==> src/rtl/qdec_ctx_mem_arb_pkg.sv <==
// Shared types for the CABAC context-memory arbiter.
// Address/data widths, starvation limit and grant encoding.
package qdec_ctx_mem_arb_pkg;

  localparam int CTX_ADDR_W     = 10;
  localparam int CTX_DATA_W     = 8;
  localparam int CTX_STARVE_MAX = 4;

  typedef struct packed {
    logic       mps;
    logic [6:0] state;
  } t_ctx_word_s;

  typedef enum logic [1:0] {
    GNT_NONE,
    GNT_RD,
    GNT_WB,
    GNT_INIT
  } t_ctx_grant_e;

endpackage

==> src/rtl/qdec_ctx_mem_arb_if.sv <==
// Request/response and memory-side bundle of the context arbiter.
// slave = arbiter view, master = clients plus memory.
interface qdec_ctx_mem_arb_if #(
  parameter int ADDR_W = 10,
  parameter int DATA_W = 8
);
  logic [ADDR_W-1:0] init_addr;
  logic [DATA_W-1:0] init_wdata;
  logic              init_vld;
  logic              init_rdy;
  logic [ADDR_W-1:0] rd_addr;
  logic              rd_vld;
  logic              rd_rdy;
  logic [DATA_W-1:0] rd_data;
  logic              rd_data_vld;
  logic [ADDR_W-1:0] upd_addr;
  logic [DATA_W-1:0] upd_data;
  logic              upd_vld;
  logic              upd_rdy;
  logic [ADDR_W-1:0] ctx_addr;
  logic [DATA_W-1:0] ctx_wdata;
  logic              ctx_we;
  logic              ctx_re;
  logic [DATA_W-1:0] ctx_rdata;
  logic              busy;

  modport slave (
    input  init_addr, init_wdata, init_vld,
    input  rd_addr, rd_vld,
    input  upd_addr, upd_data, upd_vld,
    input  ctx_rdata,
    output init_rdy, rd_rdy, rd_data, rd_data_vld,
    output upd_rdy,
    output ctx_addr, ctx_wdata, ctx_we, ctx_re,
    output busy
  );

  modport master (
    output init_addr, init_wdata, init_vld,
    output rd_addr, rd_vld,
    output upd_addr, upd_data, upd_vld,
    output ctx_rdata,
    input  init_rdy, rd_rdy, rd_data, rd_data_vld,
    input  upd_rdy,
    input  ctx_addr, ctx_wdata, ctx_we, ctx_re,
    input  busy
  );
endinterface

==> src/rtl/qdec_ctx_mem_arb.sv <==
// Single-port context memory arbiter: init writer, state fetch,
// posted state update with read bypass and starvation guard.
module qdec_ctx_mem_arb
  import qdec_ctx_mem_arb_pkg::*;
#(
  parameter int ADDR_W     = CTX_ADDR_W,
  parameter int DATA_W     = CTX_DATA_W,
  parameter int STARVE_MAX = CTX_STARVE_MAX
) (
  input logic clk,
  input logic rst_n,
  qdec_ctx_mem_arb_if.slave bus
);

  localparam int SW = $clog2(STARVE_MAX + 1);

  logic              wb_vld_q, wb_vld_d;
  logic [ADDR_W-1:0] wb_addr_q, wb_addr_d;
  logic [DATA_W-1:0] wb_data_q, wb_data_d;
  logic [SW-1:0]     starve_q, starve_d;
  logic              rvld_q, rvld_d;
  logic              byp_q, byp_d;
  logic [DATA_W-1:0] byp_data_q, byp_data_d;

  t_ctx_grant_e gnt;
  logic starved, drain, rd_g, init_g;
  logic upd_fire, hit_a, hit_b;

  assign starved  = wb_vld_q & (starve_q == SW'(STARVE_MAX));
  assign drain    = wb_vld_q & (starved | ~bus.rd_vld);
  assign rd_g     = bus.rd_vld & ~starved;
  assign init_g   = bus.init_vld & ~wb_vld_q & ~bus.rd_vld;
  assign upd_fire = bus.upd_vld & ~wb_vld_q;
  assign hit_a    = upd_fire & (bus.upd_addr == bus.rd_addr);
  assign hit_b    = wb_vld_q & (wb_addr_q == bus.rd_addr);

  always_comb begin
    gnt = GNT_NONE;
    unique case (1'b1)
      drain:   gnt = GNT_WB;
      rd_g:    gnt = GNT_RD;
      init_g:  gnt = GNT_INIT;
      default: gnt = GNT_NONE;
    endcase
  end

  always_comb begin
    bus.ctx_we    = 1'b0;
    bus.ctx_re    = 1'b0;
    bus.ctx_addr  = '0;
    bus.ctx_wdata = '0;
    unique case (gnt)
      GNT_WB: begin
        bus.ctx_we    = 1'b1;
        bus.ctx_addr  = wb_addr_q;
        bus.ctx_wdata = wb_data_q;
      end
      GNT_RD: begin
        bus.ctx_re   = 1'b1;
        bus.ctx_addr = bus.rd_addr;
      end
      GNT_INIT: begin
        bus.ctx_we    = 1'b1;
        bus.ctx_addr  = bus.init_addr;
        bus.ctx_wdata = bus.init_wdata;
      end
      default: ;
    endcase
  end

  assign bus.rd_rdy      = (gnt == GNT_RD);
  assign bus.init_rdy    = (gnt == GNT_INIT);
  assign bus.upd_rdy     = ~wb_vld_q;
  assign bus.rd_data_vld = rvld_q;
  assign bus.busy        = wb_vld_q | rvld_q;
  assign bus.rd_data     = !rvld_q ? '0 :
                           byp_q   ? byp_data_q :
                                     bus.ctx_rdata;

  always_comb begin
    wb_vld_d   = wb_vld_q;
    wb_addr_d  = wb_addr_q;
    wb_data_d  = wb_data_q;
    starve_d   = starve_q;
    rvld_d     = (gnt == GNT_RD);
    byp_d      = byp_q;
    byp_data_d = byp_data_q;
    if (gnt == GNT_WB) begin
      wb_vld_d = 1'b0;
      starve_d = '0;
    end else if (wb_vld_q && !starved) begin
      starve_d = starve_q + 1'b1;
    end
    // update is ordered ahead of a read in the same cycle
    if (upd_fire) begin
      wb_vld_d  = 1'b1;
      wb_addr_d = bus.upd_addr;
      wb_data_d = bus.upd_data;
    end
    if (gnt == GNT_RD) begin
      byp_d      = hit_a | hit_b;
      byp_data_d = hit_a ? bus.upd_data : wb_data_q;
    end
  end

  always_ff @(posedge clk or negedge rst_n) begin
    if (!rst_n) begin
      wb_vld_q   <= 1'b0;
      wb_addr_q  <= '0;
      wb_data_q  <= '0;
      starve_q   <= '0;
      rvld_q     <= 1'b0;
      byp_q      <= 1'b0;
      byp_data_q <= '0;
    end else begin
      wb_vld_q   <= wb_vld_d;
      wb_addr_q  <= wb_addr_d;
      wb_data_q  <= wb_data_d;
      starve_q   <= starve_d;
      rvld_q     <= rvld_d;
      byp_q      <= byp_d;
      byp_data_q <= byp_data_d;
    end
  end

endmodule

==> src/flat_wrapper.sv <==
// flat-port wrapper written by rule: the top's interface ports become plain ports
module qdec_ctx_mem_arb_flat import qdec_ctx_mem_arb_pkg::*;
#(
  parameter int ADDR_W     = CTX_ADDR_W,
  parameter int DATA_W     = CTX_DATA_W,
  parameter int STARVE_MAX = CTX_STARVE_MAX
)
  (clk, rst_n, bus_init_addr, bus_init_wdata, bus_init_vld, bus_rd_addr, bus_rd_vld, bus_upd_addr, bus_upd_data, bus_upd_vld, bus_ctx_rdata, bus_init_rdy, bus_rd_rdy, bus_rd_data, bus_rd_data_vld, bus_upd_rdy, bus_ctx_addr, bus_ctx_wdata, bus_ctx_we, bus_ctx_re, bus_busy);
  qdec_ctx_mem_arb_if #(.ADDR_W(ADDR_W), .DATA_W(DATA_W)) bus_i ();
  input logic clk;
  input logic rst_n;
  input wire logic [$bits(bus_i.init_addr)-1:0] bus_init_addr;
  input wire logic [$bits(bus_i.init_wdata)-1:0] bus_init_wdata;
  input wire logic [$bits(bus_i.init_vld)-1:0] bus_init_vld;
  input wire logic [$bits(bus_i.rd_addr)-1:0] bus_rd_addr;
  input wire logic [$bits(bus_i.rd_vld)-1:0] bus_rd_vld;
  input wire logic [$bits(bus_i.upd_addr)-1:0] bus_upd_addr;
  input wire logic [$bits(bus_i.upd_data)-1:0] bus_upd_data;
  input wire logic [$bits(bus_i.upd_vld)-1:0] bus_upd_vld;
  input wire logic [$bits(bus_i.ctx_rdata)-1:0] bus_ctx_rdata;
  output wire logic [$bits(bus_i.init_rdy)-1:0] bus_init_rdy;
  output wire logic [$bits(bus_i.rd_rdy)-1:0] bus_rd_rdy;
  output wire logic [$bits(bus_i.rd_data)-1:0] bus_rd_data;
  output wire logic [$bits(bus_i.rd_data_vld)-1:0] bus_rd_data_vld;
  output wire logic [$bits(bus_i.upd_rdy)-1:0] bus_upd_rdy;
  output wire logic [$bits(bus_i.ctx_addr)-1:0] bus_ctx_addr;
  output wire logic [$bits(bus_i.ctx_wdata)-1:0] bus_ctx_wdata;
  output wire logic [$bits(bus_i.ctx_we)-1:0] bus_ctx_we;
  output wire logic [$bits(bus_i.ctx_re)-1:0] bus_ctx_re;
  output wire logic [$bits(bus_i.busy)-1:0] bus_busy;
  assign bus_i.init_addr = bus_init_addr;
  assign bus_i.init_wdata = bus_init_wdata;
  assign bus_i.init_vld = bus_init_vld;
  assign bus_i.rd_addr = bus_rd_addr;
  assign bus_i.rd_vld = bus_rd_vld;
  assign bus_i.upd_addr = bus_upd_addr;
  assign bus_i.upd_data = bus_upd_data;
  assign bus_i.upd_vld = bus_upd_vld;
  assign bus_i.ctx_rdata = bus_ctx_rdata;
  assign bus_init_rdy = bus_i.init_rdy;
  assign bus_rd_rdy = bus_i.rd_rdy;
  assign bus_rd_data = bus_i.rd_data;
  assign bus_rd_data_vld = bus_i.rd_data_vld;
  assign bus_upd_rdy = bus_i.upd_rdy;
  assign bus_ctx_addr = bus_i.ctx_addr;
  assign bus_ctx_wdata = bus_i.ctx_wdata;
  assign bus_ctx_we = bus_i.ctx_we;
  assign bus_ctx_re = bus_i.ctx_re;
  assign bus_busy = bus_i.busy;
  qdec_ctx_mem_arb #(.ADDR_W(ADDR_W), .DATA_W(DATA_W), .STARVE_MAX(STARVE_MAX)) u_core (.clk(clk), .rst_n(rst_n), .bus(bus_i));
endmodule
==> config.mk <==
export PLATFORM = asap7
export DESIGN_NAME = qdec_ctx_mem_arb_flat
export DESIGN_NICKNAME = d
export VERILOG_FILES = /design/src/rtl/qdec_ctx_mem_arb_pkg.sv /design/src/rtl/qdec_ctx_mem_arb_if.sv /design/src/rtl/qdec_ctx_mem_arb.sv /design/src/flat_wrapper.sv
export SDC_FILE = /design/constraint.sdc
export NUM_CORES = 1
export LEC_CHECK = 0
export BUFFER_PORTS_ARGS = -buffer_cell BUFx2_ASAP7_75t_R
export CAP_MARGIN = 5
export CORE_MARGIN = 3
export CORE_UTILIZATION = 47
export CORNER = BC
export DETAILED_ROUTE_END_ITERATION = 8
export PLACE_DENSITY_LB_ADDON = 0.12
export RECOVER_POWER = 50
export SLEW_MARGIN = 10
export SYNTH_ARGS = -nofsm -noshare
export SYNTH_HDL_FRONTEND = slang
export SYNTH_SLANG_ARGS = --single-unit
==> constraint.sdc <==
# times in ps, capacitances in fF
create_clock -name clk -period 170 [get_ports clk]
set_input_delay 17 -clock clk [delete_from_list [all_inputs] [get_ports clk]]
set_output_delay 17 -clock clk [all_outputs]
set_load 1 [all_outputs]
==> flow_metrics.py, run 1 <==
metrics = {
    "timing": {
        "hold_viol": 0,
        "drv_slew": 0,
        "fin_skew_ps": 3.31,
        "hold_slack_ps": 3.16,
        "fin_ws_ps": -44.8,
        "min_period_over_period": 1.26,
        "relSlewSlack": 0.655,
        "finalCriticalPeriod_ps": 215,
        "fmax_mhz": 4650,
        "rsz0062_at_grt": "true",
        "fin_setup_tns_ps": -1116,
        "worst_pin_slew_ps": 111,
        "report.final.setup_viol": 40,
    },
    "route": {
        "avgViaCountPerCell": 6.45,
        "wl_m4_um": 154,
        "final_antenna_net_count": 0,
        "drt-initial-drc-count": 80,
        "wl_mm": 1.00,
        "m2_length_um": 329,
        "wl_m3_um": 416,
        "drc": 0,
        "dr.pass1.iters": 3,
        "wl_per_cell_um": 2.13,
        "vias": 3037,
    },
    "run": {
        "maxCapViolations": 0,
    },
    "floorplan": {
        "dieHeight_um": 14.7,
        "core_area_um2": 71.9,
        "die_w_um": 14.7,
        "rows": 31,
        "dieArea_um2": 215,
        "start_util": 0.491,
        "io_pins": 92,
    },
    "finish": {
        "fillerInstances": 395,
        "diodes": 0,
        "layout-drive-gt1-share": 0.523,
        "area_delta_synth_final_pct": 40.1,
        "final_nets": 467,
    },
    "worst_setup_path": {
        "end_kind": "output pin",
        "path_class": "reg2out",
        "crit_path_start_kind": "register",
        "critPathArrivalTime_ps": 198,
        "required_ps": 153,
        "crit_path_max_fanout": 10,
    },
    "grt": {
        "grt_pass1_wl_mm": 1.49,
        "grt_usage": 0.0550,
        "grt_pass1_vias": 2939,
        "grt_max_degree": 33,
        "gr-total-overflow": 0,
    },
    "status": {
        "violations": "setup timing",
        "status": "finished with violations",
    },
    "logic_synthesis": {
        "syn_area_um2": 35.3,
        "yosysTopAreaCell": "DFFASRHQNx1",
        "synth.avg_cell_area_um2": 0.142,
        "synthArstFlopShare": 1.00,
        "yosys.area_share.simple": 0.219,
        "synth_xor_area_frac": 0.0546,
        "ys_ff_latch": 32,
        "yosysSeqAreaShare": 0.344,
        "yosys_warnings": 1,
        "ys_types": 33,
        "synth_comb_area_leader": "compound AO/OA/AOI/OAI gates",
        "yosys_most_used_dff": "DFFASRHQNx1",
        "syn_inst": 248,
        "synthAdderAreaFrac": 0,
        "synth_area_leaders": "DFFASRHQNx1 (34%), OA31x2 (8.7%), AO21x1 (6.2%)",
        "synth_compound_area_frac": 0.296,
        "synth_top_area_frac": 0.344,
    },
    "pwr": {
        "power_frac_seq": 0.325,
        "net-switching-power_uw": 396,
        "p_leak_uw": 0.0258,
        "power_uw": 1200,
        "swShare": 0.331,
        "pwr-share-comb": 0.471,
        "intPower_uw": 802,
        "clockPowerShare": 0.203,
        "power_per_cell_area_nw_per_um2": 24200,
        "ir_drop_v": 0.00659,
    },
    "placement": {
        "gp_congestion": 0.555,
        "portBuffers": 91,
        "hpwl_um": 816,
    },
    "clocking": {
        "htreeDepth": 2,
        "clk_latency_ps": 38,
        "cts_made_buffers": 5,
        "clock_path_buffers": 2,
        "cts_tree": "done",
        "clk_pin_slew_ps": 23,
        "root_buffer": "BUFx2",
        "cts.sinks": 32,
    },
    "worst_hold_path": {
        "hold_path.class": "in2reg",
    },
}
kinds of logic after synthesis:
logic type / Yosys count
flops: 32
other cells: 1
simple gates: 81
xor+xnor: 12
compound gates: 77
buf+inv: 45
metal layers:
metal,up-vias,part of all wire,GRT usage
M6,0,0,0
M1,1171,-,-
M5,0,0.10,0.0364
M4,56,0.15,0.0391
M7,-,0,0
M2,1597,0.33,0.102
M3,213,0.41,0.0962
cells in the final DEF, fill, tap and decap left out, types with 6 or more instances in the layout:
master,instances
TIEHIx1,32
BUFx3,43
DFFASRHQNx1,32
AO22x2,8
AND3x1,12
NOR2x1,12
BUFx6f,7
AND4x1,10
BUFx2,90
OR3x1,12
XNOR2x2,7
OA31x2,14
AO21x1,24
NAND2x1,20
INVx1,28
AO221x1,6
OA211x2,8
synth_stat cells, types with 6 or more instances:
library cell and instances:
DFFASRHQNx1 32, INVx1 29, AO21x1 25, NAND2x1 20
OA31x2 14, NOR2x1 13, AND3x1 12, AO22x1 12
OR3x1 12, AND4x1 10, BUFx2 9, OA211x2 8
XNOR2x2 7, AO221x1 6
registers in the layout, summed over array words and instances, names as in the netlist:
name / count
u_core.bus.rd_data_vld: 1
u_core.wb_vld_q: 1
u_core.starve_q: 3
u_core.wb_data_q: 8
u_core.byp_q: 1
u_core.wb_addr_q: 10
u_core.byp_data_q: 8
power by group through the flow:
| stage | Clock (µW) | Combinational (µW) | Sequential [µW] |
|---|---|---|---|
| after floorplan | 0 | 375 | 396 |
| after global placement | 0 | 514 | 396 |
| after detailed placement | 0 | 518 | 397 |
| after CTS | 246 | 554 | 389 |
| after global routing | 255 | 591 | 394 |
| final | 244 | 565 | 390 |
critical path, cell delays in order (launching register included):
cell	delay, ps
DFFASRHQNx1	46
AND2x2	18
AO21x2	24
INVx5	12
OR3x1	14
INVx1	5
AO221x2	25
BUFx3	13
per-stage QoR:
stage,setup WS (ps),instance area (µm²),utilization,cells
after floorplan,-15.4,36.7,-,279
after global placement,-4.26,45.4,0.632,436
after detailed placement,-5.89,45.4,0.632,436
after CTS,-43.4,48.6,0.676,466
after global routing,-53.4,49.4,0.688,471
final,-44.8,49.4,0.688,471
layout make-up:
cell class | count | area (µm²) | area share
Multi-Input combinational cell | 170 | 20.4 | 0.413
Sequential cell | 32 | 12.1 | 0.245
Timing Repair Buffer | 136 | 11.2 | 0.227
Tap cell | 62 | 1.81 | 0.0366
Tie cell | 32 | 1.40 | 0.0283
Inverter | 30 | 1.39 | 0.0280
Clock buffer | 8 | 1.01 | 0.0204
Timing Repair inverter | 1 | 0.0583 | 0.00118
worst paths after layout:
check	startpoint	to	slack, ps	cells after the start
worst min register to register	u_core.byp_data_q[3]$_DFFE_PN0P_	u_core.byp_data_q[3]$_DFFE_PN0P_	51	2
worst max register to register	u_core.wb_vld_q$_DFFE_PN0P_	u_core.byp_data_q[7]$_DFFE_PN0P_	-25	8
max in group asynchronous	rst_n	u_core.wb_data_q[2]$_DFFE_PN0P_	141	2
min in group asynchronous	rst_n	u_core.wb_addr_q[9]$_DFFE_PN0P_	4	2
worst min-delay path	bus_upd_addr[7]	u_core.wb_addr_q[7]$_DFFE_PN0P_	3	3
worst max-delay path	u_core.starve_q[1]$_DFFE_PN0P_	bus_ctx_addr[7]	-45	7
repair_timing:
action / in CTS / in global routing
hold endpoints to repair: 48 / 2
hold buffers: 17 / 2
gates resized for setup: 31 / 9
setup buffers: 4 / 3
pin swaps: 2 / 4
endpoints found under the setup margin: 39 / 41
gates cloned: 1 / 1
No activity file was read; power rests on OpenSTA's default activity.
==> run 2: changes to the inputs <==
--- a/config.mk
+++ b/config.mk
@@ -10,6 +10,7 @@
 export CORE_MARGIN = 3
 export CORE_UTILIZATION = 47
 export CORNER = BC
+export CTS_CLUSTER_DIAMETER = 10
 export DETAILED_ROUTE_END_ITERATION = 8
 export PLACE_DENSITY_LB_ADDON = 0.12
 export RECOVER_POWER = 50
@@ -17,3 +18,4 @@
 export SYNTH_ARGS = -nofsm -noshare
 export SYNTH_HDL_FRONTEND = slang
 export SYNTH_SLANG_ARGS = --single-unit
+export TNS_END_PERCENT = 5
==> constraint.sdc (replaced) <==
# times in ps, capacitances in fF
create_clock -name clk -period 170 [get_ports clk]
set_input_delay 17 -clock clk [delete_from_list [all_inputs] [get_ports clk]]
set_output_delay 17 -clock clk [all_outputs]
set_load 5 [all_outputs]
==> flow_metrics.py, run 2 (synthesis gave the netlist of run 1 again) <==
metrics = {
    "worst_setup_path": {
        "cpMaxStageDelayCell": "DFFASRHQNx1",
        "path_class": "reg2out",
        "reg2regPathDepth": 6,
        "end_kind": "output pin",
        "crit_path_start_kind": "register",
        "cpLargestDelayFamily": "compound AO/OA/AOI/OAI gates",
        "critPathArrivalTime_ps": 202,
        "r2r_slack_ps": -10,
        "slowest_delay_ps": 46,
        "timing.rr.end": "u_core.byp_data_q[0]$_DFFE_PN0P_",
        "path_cells": "AND2x2 -> AO21x2 -> INVx5 -> OR3x1 -> INVx1 -> AO221x2 -> BUFx6f",
        "required_ps": 153,
        "rr_startpoint": "u_core.starve_q[1]$_DFFE_PN0P_",
        "crit_buf_inv": 3,
        "crit_path_max_fanout": 9,
    },
    "status": {
        "violations": "setup timing",
        "status": "finished with violations",
    },
    "finish": {
        "area_delta_synth_final_pct": 40.2,
        "reg_top3": "u_core.wb_addr_q x10, u_core.byp_data_q x8, u_core.wb_data_q x8",
        "diodes": 0,
        "layout-drive-gt1-share": 0.505,
        "fin_util": 0.688,
        "largest_reg_flops": 10,
        "final_nets": 462,
        "final_common_cell": "BUFx2",
        "fin_cells": 466,
        "fillerInstances": 382,
        "layout_common_cells": "BUFx2 (86), DFFASRHQNx1 (32), TIEHIx1 (32)",
        "multi_input_area_um2": 20.3,
        "ff_latch_area_um2": 12.1,
        "largest_register": "u_core.wb_addr_q",
    },
    "timing": {
        "fin_skew_ps": 3.31,
        "hold_slack_ps": 2.49,
        "finalCriticalPeriod_ps": 219,
        "drv_slew": 0,
        "rsz0062_at_grt": "true",
        "worst_pin_slew_ps": 113,
        "hold_viol": 0,
        "min_period_over_period": 1.29,
        "report.final.setup_viol": 38,
        "fmax_mhz": 4570,
        "fin_setup_tns_ps": -1113,
        "fin_ws_ps": -48.8,
        "relSlewSlack": 0.646,
    },
    "clocking": {
        "cts_made_buffers": 5,
        "clk_pin_slew_ps": 21,
        "clk_latency_ps": 37,
        "htreeDepth": 2,
        "clock_path_buffers": 2,
        "cts_tree": "done",
        "root_buffer": "BUFx2",
        "cts.sinks": 32,
    },
    "pwr": {
        "p_leak_uw": 0.0258,
        "ir_drop_v": 0.00495,
        "power_per_cell_area_nw_per_um2": 24300,
        "power_uw": 1200,
    },
    "grt": {
        "grt_pass1_wl_mm": 1.51,
        "gr-total-overflow": 0,
        "grt_usage": 0.0559,
        "grt_pass1_vias": 2816,
        "grt_max_degree": 33,
    },
    "placement": {
        "portBuffers": 91,
        "gp_congestion": 0.549,
        "dpl.cell_count": 436,
        "hpwl_um": 816,
    },
    "run": {
        "maxCapViolations": 0,
    },
    "floorplan": {
        "dieHeight_um": 14.7,
        "core_area_um2": 71.9,
        "io_pins": 92,
        "rows": 31,
        "start_util": 0.491,
        "dieArea_um2": 215,
        "die_w_um": 14.7,
    },
    "route": {
        "dr.pass1.iters": 4,
        "drt-initial-drc-count": 55,
        "wl_per_cell_um": 2.17,
        "vias": 3015,
        "wl_mm": 1.01,
        "drc": 0,
        "avgViaCountPerCell": 6.47,
        "final_antenna_net_count": 0,
    },
    "worst_hold_path": {
        "hold_path.class": "in2async",
    },
}
[run 2: per-layer routing]
layer / wire length (µm) / share of wire / track usage / vias up
M2: 305 / 0.30 / 0.104 / 1558
M4: 170 / 0.17 / 0.0406 / 62
M1: - / - / - / 1162
M6: 0 / 0 / 0 / 0
M3: 439 / 0.44 / 0.102 / 233
M7: 0 / 0 / 0 / -
M5: 94 / 0.093 / 0.0309 / 0
[run 2: how the worst max path moves through the flow]
stage / startpoint / to / cells past startpoint
finish: u_core.starve_q[1]$_DFFE_PN0P_ / bus_ctx_addr[7] / 7
global route: u_core.starve_q[1]$_DFFE_PN0P_ / bus_ctx_addr[2] / 7
CTS: u_core.starve_q[1]$_DFFE_PN0P_ / bus_ctx_addr[1] / 7
detailed placement: u_core.starve_q[1]$_DFFE_PN0P_ / bus_ctx_addr[1] / 7
global placement: u_core.starve_q[0]$_DFFE_PN0P_ / bus_ctx_addr[1] / 7
floorplan: u_core.wb_vld_q$_DFFE_PN0P_ / bus_ctx_addr[4] / 9
[run 2: what timing repair did]
item	4_1_cts	5_1_grt
cloned	1	0
endpoints found under the hold margin	45	5
pin swaps	16	2
setup buffers	2	0
setup endpoints to repair	40	41
hold buffers	14	5
gates resized for setup	71	10
[run 2: layout make-up]
| class | instances | area share |
|---|---|---|
| sequential | 32 | 0.245 |
| inverter | 30 | 0.0277 |
| tie | 32 | 0.0283 |
| timing repair buffer | 131 | 0.237 |
| clock buffer | 8 | 0.0139 |
| timing repair inverter | 1 | 0.00177 |
| tap | 62 | 0.0366 |
| multi-input combinational | 170 | 0.410 |
[run 2: through the flow]
| step | area [µm²] | worst slack [ps] |
|---|---|---|
| floorplan | 36.8 | -40.7 |
| global placement | 45.2 | -10.7 |
| detailed placement | 45.2 | -11.8 |
| CTS | 48.8 | -48.5 |
| global route | 49.5 | -56.8 |
| finish | 49.5 | -48.8 |
[run 2: power by group]
group	total (µW)	switching (µW)	internal [µW]
clock	174	92.9	80.7
sequential	393	57.7	335
combinational	635	301	333
total	1200	452	749
==> run 3: changes to the inputs <==
--- a/config.mk
+++ b/config.mk
@@ -7,7 +7,6 @@
 export LEC_CHECK = 0
 export BUFFER_PORTS_ARGS = -buffer_cell BUFx2_ASAP7_75t_R
 export CAP_MARGIN = 5
-export CORE_MARGIN = 3
 export CORE_UTILIZATION = 47
 export CORNER = BC
 export CTS_CLUSTER_DIAMETER = 10
==> flow_metrics.py, run 3 (synthesis gave the netlist of run 1 again) <==
metrics = {
    "status": {
        "status": "finished with violations",
        "violations": "setup timing",
    },
    "finish": {
        "fin_util": 0.685,
        "stdcell_area_um2": 49.2,
        "layout_common_cells": "BUFx2 (82), DFFASRHQNx1 (32), TIEHIx1 (32)",
        "area_delta_synth_final_pct": 39.6,
        "ff_latch_area_um2": 12.1,
        "diodes": 0,
        "reg_top3": "u_core.wb_addr_q x10, u_core.byp_data_q x8, u_core.wb_data_q x8",
        "largest_reg_flops": 10,
        "fin_cells": 463,
        "multi_input_area_um2": 20.2,
        "final_common_cell": "BUFx2",
        "fillerInstances": 416,
        "layout-drive-gt1-share": 0.496,
        "final_nets": 459,
        "largest_register": "u_core.wb_addr_q",
    },
    "worst_setup_path": {
        "end_kind": "output pin",
        "critPathArrivalTime_ps": 204,
        "path_class": "reg2out",
        "crit_path_start_kind": "register",
        "crit_path_max_fanout": 6,
        "r2r_slack_ps": -14,
        "required_ps": 153,
    },
    "route": {
        "vias": 2964,
        "wl_per_cell_um": 1.76,
        "wl_um": 813,
        "final_antenna_net_count": 0,
        "m2_length_um": 297,
        "wl_m4_um": 93,
        "drt-initial-drc-count": 67,
        "dr.pass1.iters": 3,
        "avgViaCountPerCell": 6.40,
        "drc": 0,
        "wl_m3_um": 375,
    },
    "clocking": {
        "clk_latency_ps": 38,
        "clock_path_buffers": 2,
        "htreeDepth": 2,
        "clk_pin_slew_ps": 23,
        "cts_tree": "done",
        "root_buffer": "BUFx2",
        "cts.sinks": 32,
        "cts_made_buffers": 5,
    },
    "placement": {
        "gp_congestion": 0.536,
        "pre_cts_ws_ps": -14.4,
        "hpwl_um": 631,
        "dpl.cell_count": 437,
        "portBuffers": 91,
        "placed_area_um2": 45.3,
    },
    "grt": {
        "grt_max_degree": 33,
        "grt_usage": 0.0899,
        "grt_pass1_vias": 2817,
        "grt_pass1_wl_mm": 1.31,
        "gr-total-overflow": 0,
    },
    "pwr": {
        "power_uw": 1260,
        "p_leak_uw": 0.0258,
        "power_per_cell_area_nw_per_um2": 25600,
        "ir_drop_v": 0.00697,
    },
    "timing": {
        "fin_ws_ps": -51.0,
        "fmax_mhz": 4520,
        "finalCriticalPeriod_ps": 221,
        "relSlewSlack": 0.662,
        "drv_slew": 0,
        "worst_pin_slew_ps": 108,
        "fin_skew_ps": 3.83,
        "report.final.setup_viol": 40,
        "hold_viol": 0,
        "min_period_over_period": 1.30,
        "rsz0062_at_grt": "true",
    },
    "floorplan": {
        "rows": 31,
        "dieHeight_um": 10.7,
        "io_pins": 92,
        "start_util": 0.491,
        "core_area_um2": 71.9,
        "dieArea_um2": 114,
        "die_w_um": 10.7,
    },
    "run": {
        "maxCapViolations": 0,
    },
    "worst_hold_path": {
        "hold_path.class": "in2reg",
    },
}
## run 3: cell types whose count changed in the layout (fill, tap and decap cells not counted), moves of 2 or more
cell    before  now
BUFx2       86   82
BUFx6f      23   20
BUFx12       0    2
BUFx3       27   29
INVx3        0    2
## run 3: routing by layer
metal,vias to the layer above,share of wire,global-route usage
M7,-,0,0
M3,203,0.46,0.171
M1,1157,-,-
M6,0,0,0
M5,0,0.058,0.0338
M2,1547,0.37,0.202
M4,57,0.11,0.0357
## run 3: path summary, 6_finish.rpt
check	from	to	cells past startpoint
max	u_core.starve_q[1]$_DFFE_PN0P_	bus_ctx_addr[7]	7
min	bus_upd_data[4]	u_core.wb_data_q[4]$_DFFE_PN0P_	3
max reg2reg	u_core.starve_q[1]$_DFFE_PN0P_	u_core.byp_q$_DFFE_PN0P_	6
min reg2reg	u_core.wb_data_q[5]$_DFFE_PN0P_	u_core.wb_data_q[5]$_DFFE_PN0P_	2
max in group asynchronous	rst_n	u_core.byp_data_q[2]$_DFFE_PN0P_	2
min in group asynchronous	rst_n	u_core.wb_data_q[0]$_DFFE_PN0P_	2
## run 3: worst max-delay path, cell delays in order (launching register included)
cell         delay (ps)
DFFASRHQNx1          45
AND2x2               18
AO21x2               28
INVx5                12
OR3x1                14
INVx1                 5
AO221x2              26
BUFx6f               14
## run 3: timing repair
action,in CTS,in global routing
hold endpoints to repair,43,2
pin swaps,13,6
hold buffers,12,2
endpoints found under the setup margin,41,41
cloned,1,1
gates resized for setup,59,10
setup buffers,1,1
## run 3: layout make-up
type                       instances  share of cell area
tap                               62              0.0367
timing repair buffer             127               0.227
timing repair inverter             2             0.00296
inverter                          30              0.0278
tie                               32              0.0284
clock buffer                       8              0.0204
sequential                        32               0.246
multi-input combinational        170               0.410
## run 3: metrics by stage
stage               TNS, ps  hold slack (ps)
floorplan              -959           0.0965
global placement       -194             33.3
detailed placement     -262             33.3
CTS                   -1172            0.220
global route          -1466            0.337
finish                -1206             1.92
## run 3: where the power goes
part	internal, µW	switching, µW	leakage (µW)
registers	335	54.8	0.00370
clock network	145	97.0	0.000826
logic	332	299	0.0213
